--- src/rtl/sync_counter_pkg.sv ---
// Shared constants for the free-running loadable up-counter.
package sync_counter_pkg;

  // Default width of the count register, load input and count output.
  localparam int unsigned COUNT_WIDTH = 8;

  // All-ones terminal value for the default width.
  localparam logic [COUNT_WIDTH-1:0] TERMINAL_COUNT = {COUNT_WIDTH{1'b1}};

endpackage : sync_counter_pkg

--- src/rtl/sync_counter.sv ---
// Free-running up-counter with synchronous parallel load and terminal-count decode.
// Priority per rising edge: rst > en (load) > increment; wraps modulo 2^WIDTH.
module sync_counter
  import sync_counter_pkg::*;
#(
  parameter int unsigned WIDTH = COUNT_WIDTH
) (
  input  logic             clk,
  input  logic             rst,
  input  logic             en,
  input  logic [WIDTH-1:0] load,
  output logic [WIDTH-1:0] count,
  output logic             tcount
);

  localparam logic [WIDTH-1:0] TERM_VALUE = {WIDTH{1'b1}};

  logic [WIDTH-1:0] count_d;
  logic [WIDTH-1:0] count_q;

  // Next-state select: load has priority over increment; load is ignored when en=0.
  always_comb begin
    count_d = count_q + WIDTH'(1);
    if (en) begin
      count_d = load;
    end
  end

  // Count register with synchronous active-high reset.
  always_ff @(posedge clk) begin
    if (rst) begin
      count_q <= '0;
    end else begin
      count_q <= count_d;
    end
  end

  assign count  = count_q;
  // Terminal flag depends only on the stored count, never on the inputs.
  assign tcount = (count_q == TERM_VALUE);

endmodule : sync_counter

--- config.mk ---
export PLATFORM = ihp-sg13g2
export DESIGN_NAME = sync_counter
export DESIGN_NICKNAME = d
export VERILOG_FILES = /design/src/rtl/sync_counter_pkg.sv /design/src/rtl/sync_counter.sv
export SDC_FILE = /design/constraint.sdc
export NUM_CORES = 1
export LEC_CHECK = 0
export BUFFER_PORTS_ARGS = -buffer_cell sg13g2_buf_2
export CELL_PAD_IN_SITES_DETAIL_PLACEMENT = 0
export CELL_PAD_IN_SITES_GLOBAL_PLACEMENT = 1
export CORE_AREA = 18 18 81 84
export CTS_BUF_LIST = sg13g2_buf_4 sg13g2_buf_8
export CTS_CLUSTER_SIZE = 7
export DETAILED_ROUTE_END_ITERATION = 8
export DIE_AREA = 0 0 99 102
export GPL_TIMING_DRIVEN = 1
export PLACE_DENSITY = 0.53
export RECOVER_POWER = 50
export SYNTH_ARGS = -nofsm -noshare
export SYNTH_HDL_FRONTEND = slang
export SYNTH_SLANG_ARGS = --single-unit
--- constraint.sdc ---
create_clock -name clk -period 1.5 [get_ports clk]
set_clock_uncertainty 0.2 [all_clocks]
set_input_delay 0.15 -clock clk [delete_from_list [all_inputs] [get_ports clk]]
set_output_delay 0.15 -clock clk [all_outputs]
set_load 0.005 [all_outputs]
==> results of run 1 <==
## worst reg2reg max path, delay by kind of cell, from the launching register on
family,cells,stage delay (ns)
and+or+nand+nor,2,0.32
DFF,1,0.20
AOI/OAI and AO/OA,2,0.18
buffers and inverters,1,0.38
## logic make-up (layout without fill, tap and decap cells)
logic type	count (synthesis)	after routing
xor+xnor	5	5
flops	8	8
other cells	1	8
compound gates	11	11
simple gates	21	21
buf+inv	4	42
## metal layers
layer,track usage [%],part of all wire [%]
Metal5,0,0
Metal4,0,0
Metal2,7.10,57
Metal3,3.79,43
## final timing paths
path,start,end
worst max-delay path,count[2],count[5]
worst min-delay path,rst,count[7]
worst min register to register,count[7],count[7]
worst max register to register,count[2],count[5]
## stage by stage
| step | area (um^2) | instances | hold slack [ns] |
|---|---|---|---|
| 2_1_floorplan | 824 | 57 | 0.00272 |
| 3_3_place_gp | 996 | 76 | 0.126 |
| 3_5_place_dp | 996 | 76 | 0.128 |
| 4_1_cts | 1280 | 94 | 0.0417 |
| 5_1_grt | 1290 | 95 | 0.0681 |
| 6_report | 1290 | 95 | 0.0512 |
## cell usage after synthesis
| library cell | n | area [um^2] |
|---|---|---|
| nand2_1 | 10 | 72.6 |
| a21oi_1 | 8 | 72.6 |
| dfrbpq_1 | 8 | 392 |
| nor2_1 | 5 | 36.3 |
| inv_1 | 3 | 16.3 |
| xnor2_1 | 3 | 43.5 |
| a21o_1 | 2 | 25.4 |
| nand3_1 | 2 | 18.1 |
| nor3_1 | 2 | 18.1 |
| xor2_1 | 2 | 29.0 |
| and2_1 | 1 | 9.07 |
| and4_2 | 1 | 16.3 |
| buf_1 | 1 | 7.26 |
| o21ai_1 | 1 | 9.07 |
| tiehi | 1 | 7.26 |
## repair_timing
item / 4_1_cts / 5_1_grt
hold endpoints to repair: 8 / 0
endpoints found under the setup margin: 0 / 3
hold buffers: 15 / 0
gates resized for setup: 0 / 4
setup buffers: 0 / 1
## report_power, final
group	total [W]	internal (W)	switching, W
clock network	0.000123	0.0000731	0.0000497
logic	0.0000700	0.0000456	0.0000244
registers	0.000314	0.000306	0.00000785
## cell type report
type / instances / area, um^2
Sequential cell: 8 / 399
Fill cell: 286 / 2720
Tie cell: 8 / 58.1
Inverter: 3 / 16.3
Clock buffer: 3 / 43.5
Timing Repair Buffer: 36 / 425
Multi-Input combinational cell: 37 / 350
==> summary.txt, run 1 <==
outcome -> finished clean
# DRC -> 0
initial antenna violation count -> 0
crit path kind -> flop to flop
vias per inst -> 4.46
Critical Path RT -> 1.35 ns
WL Metal3 -> 750 um
Reg clk slew, reported paths -> 0.04 ns
setup ws final -> 0.0974 ns
Buf/Inv on CP -> 1
die footprint -> 0.0101 mm^2
slowest CP cell -> dlygate4sd3_1
Synth Register Bits -> 8
post-layout min period -> 1.40 ns
WL/cell -> 18.5 um
Clk Tree Root Cell -> buf_4
area grow syn2layout -> 67.1%
Initial Util -> 19.3%
CP Launch Type -> flop
share of post-route cells with drive strength above 1 -> 24.2%
max-fanout violation count -> 0
Netlist cell types -> 15
Layout Nets -> 108
Reg2Reg Depth -> 5
Die Y -> 102 um
CP Capture Type -> flop
Max VDD drop -> 3320 uV
Worst R2R Setup Slack -> 0.1 ns
Final Hold Viols -> 0
Slew Limit Fails -> 0
worst min path class -> input port to flop
global-route wire length before repair -> 2840 um
via count -> 424
Core ar. -> 0.00401 mm^2
total grt overflow -> 0
CP max FO -> 5
Fmax -> 713 MHz
post-DP HPWL -> 1320 um
TritonCTS buffer count -> 3
Post-Synthesis Cells -> 50
# rows -> 17
max reg flops -> 8
Leak -> 175 nW
RSZ-0062 raised after global routing -> no
pre-CTS WS -> 0.350 ns
critical path's largest stage delay -> 0.38 ns
I/O Pins -> 20
crit-path leading delay family -> buffers and inverters
Die Wd -> 99 um
Crit. path cell count -> 5
diode count -> 0
Rel. slew slack -> 93.3%
worst-path cell chain -> and4_2 > a21o_1 > a21oi_1 > nor3_1 > dlygate4sd3_1
CTS tree -> done
Tot Pwr -> 0.000507 W
H-tree depth -> 1
max cap viols -> 0
Worst Hold Depth -> 4
Mapped Area -> 773 um^2
# setup viols final -> 0
multiplexer area fraction after synthesis -> 0%
final core utilization -> 32.2%
antenna-violating nets left -> 0
Seq/Total Area, Yosys -> 50.7%
Compound-Gate Fraction of Synth Area -> 13.8%
Cell Pwr Density -> 392 mW/mm^2
main combinational cell family by area after synthesis -> simple AND/OR/NAND/NOR gates
DR pass1 iterations -> 2
largest net degree at the start of global routing -> 9
number of global-route vias before repair -> 475
CP Data Arrival Time -> 1.25 ns
1st-iter DRT viols -> 10
Placer Congestion -> 0.483
Worst-Margin Slew -> 0.169 ns
simple-gate share of the synthesized area -> 22.1%
period utilisation layout -> 93.5%
clk sinks -> 8
Synth Warn # -> 1
Routed WL -> 1750 um
total global-route track usage -> 2.64%
Post-Syn Area per Cell -> 15.5 um^2
xor/xnor cell area share of the yosys netlist -> 9.39%
IO buf count -> 19
Fin Setup TNS -> 0 ns
TAP cells -> 0
worst skew pair latency -> 0.16 ns
Metal4 WL post-DR -> 0 um
maximum root-to-sink buffer count -> 2
commonest non-fill, non-tap cells in the layout -> dlygate4sd3_1 (15), buf_2 (15), nand2_1 (10)
wire length on Metal2 -> 1000 um
Note: power is estimated with default switching activity, not from simulation.
==> run 2, diff against run 1 <==
--- a/config.mk
+++ b/config.mk
@@ -5,7 +5,7 @@
 export SDC_FILE = /design/constraint.sdc
 export NUM_CORES = 1
 export LEC_CHECK = 0
-export BUFFER_PORTS_ARGS = -buffer_cell sg13g2_buf_2
+export BUFFER_PORTS_ARGS = -buffer_cell sg13g2_buf_4
 export CELL_PAD_IN_SITES_DETAIL_PLACEMENT = 0
 export CELL_PAD_IN_SITES_GLOBAL_PLACEMENT = 1
 export CORE_AREA = 18 18 81 84
==> summary.txt, run 2 (synthesized netlist as in run 1, its figures left out) <==
outcome -> finished clean
placed cell count -> 76
# DRC -> 0
total global-route track usage -> 2.57%
I/O Pins -> 20
share of post-route cells with drive strength above 1 -> 17.0%
number of global-route vias before repair -> 416
crit path kind -> flop to primary output
DR pass1 iterations -> 4
Non-Filler Instances -> 88
commonest non-fill, non-tap cell in the layout -> buf_4
TritonCTS buffer count -> 3
post-layout min period -> 1.35 ns
Placer Congestion -> 0.483
# rows -> 17
RSZ-0062 raised after global routing -> no
Routed WL -> 1660 um
CTS tree -> done
Die Y -> 102 um
Fin Setup TNS -> 0 ns
Worst-Margin Slew -> 0.158 ns
CP Launch Type -> flop
CP Capture Type -> primary output
NetSw -> 0.0000759 W
initial antenna violation count -> 0
Final Hold Viols -> 0
Cell Pwr Density -> 386 mW/mm^2
period utilisation layout -> 89.8%
Reg power frac -> 62.5%
max-fanout violation count -> 0
Clk Tree Root Cell -> buf_4
Initial Util -> 19.3%
worst hold slack -> 0.0717 ns
Clock Power Share -> 23.8%
WL/cell -> 18.9 um
total grt overflow -> 0
CP max FO -> 6
IO buf count -> 19
CP Data Arrival Time -> 1.00 ns
switch share -> 15.2%
Layout Nets -> 101
die footprint -> 0.0101 mm^2
Reg clk slew, reported paths -> 0.04 ns
Fmax -> 743 MHz
Leak -> 176 nW
max cap viols -> 0
post-DP HPWL -> 1350 um
via count -> 393
final core utilization -> 32.2%
Rel. slew slack -> 93.7%
clk sinks -> 8
worst skew pair latency -> 0.16 ns
antenna-violating nets left -> 0
Power Internal -> 0.000422 W
Core ar. -> 0.00401 mm^2
Die Wd -> 99 um
diode count -> 0
Max VDD drop -> 2720 uV
global-route wire length before repair -> 2710 um
area grow syn2layout -> 66.9%
H-tree depth -> 1
worst min path class -> input port to flop
largest net degree at the start of global routing -> 9
1st-iter DRT viols -> 18
max reg flops -> 8
Comb pwr share -> 13.8%
post-cts resize count -> 0
commonest non-fill, non-tap cells in the layout -> buf_4 (14), nand2_1 (10), dlygate4sd3_1 (9)
Critical Path RT -> 1.15 ns
vias per inst -> 4.47
Slew Limit Fails -> 0
maximum root-to-sink buffer count -> 2
# setup viols final -> 0
TAP cells -> 0
run 2: cell count changes in the layout (fill, tap and decap cells not counted), sizes merged:
| cell | delta |
|---|---|
| dlygate4sd3 | -6 |
| dlygate4sd2 | +8 |
| buf | -9 |
run 2: worst paths after layout:
path	start	end	slack [ns]	cells after the start
setup / recovery	count[0]	tcount	0.15	4
hold / removal	en	count[7]	0.07	3
setup reg to reg	count[0]	count[2]	0.26	5
hold reg to reg	count[7]	count[7]	0.19	3
run 2: power by group through the flow:
stage | Clock [W] | Sequential [W] | Combinational [W]
floorplan | 0 | 0.000313 | 0.0000212
global placement | 0 | 0.000315 | 0.0000583
detailed placement | 0 | 0.000316 | 0.0000571
CTS | 0.000123 | 0.000313 | 0.0000721
global route | 0.000131 | 0.000313 | 0.0000768
finish | 0.000118 | 0.000311 | 0.0000686
run 2: timing repair:
item | 4_1_cts | 5_1_grt
hold buffers | 9 | 0
endpoints found under the hold margin | 8 | 0
setup buffers | 0 | 0
run 2: per-layer routing:
metal   GRT usage (%)  vias up  wire (um)
Metal2           6.39      149        923
Metal4              0        0         12
Metal5              0        -          0
Metal3           4.09        2        728
Metal1              -      242          -
run 2: cell type report:
cell class                      count  area (um^2)
Fill cell                         276         2720
Multi-Input combinational cell     37          350
Sequential cell                     8          392
Inverter                            3         16.3
Timing Repair Buffer               29          430
Tie cell                            8         58.1
Clock buffer                        3         43.5
run 2: per-stage QoR:
step	power [W]	setup WS (ns)	instance area (um^2)
5_1_grt	0.000520	0.0613	1290
4_1_cts	0.000508	0.130	1290
6_report	0.000498	0.153	1290
3_5_place_dp	0.000373	0.311	1100
2_1_floorplan	0.000335	0.434	824
3_3_place_gp	0.000373	0.359	1100
run 2: worst max-delay path: stages (launching register included):
cell      delay (ns)
dfrbpq_1        0.25
and4_2          0.23
nand3_1         0.16
nor2_1          0.09
buf_4           0.11
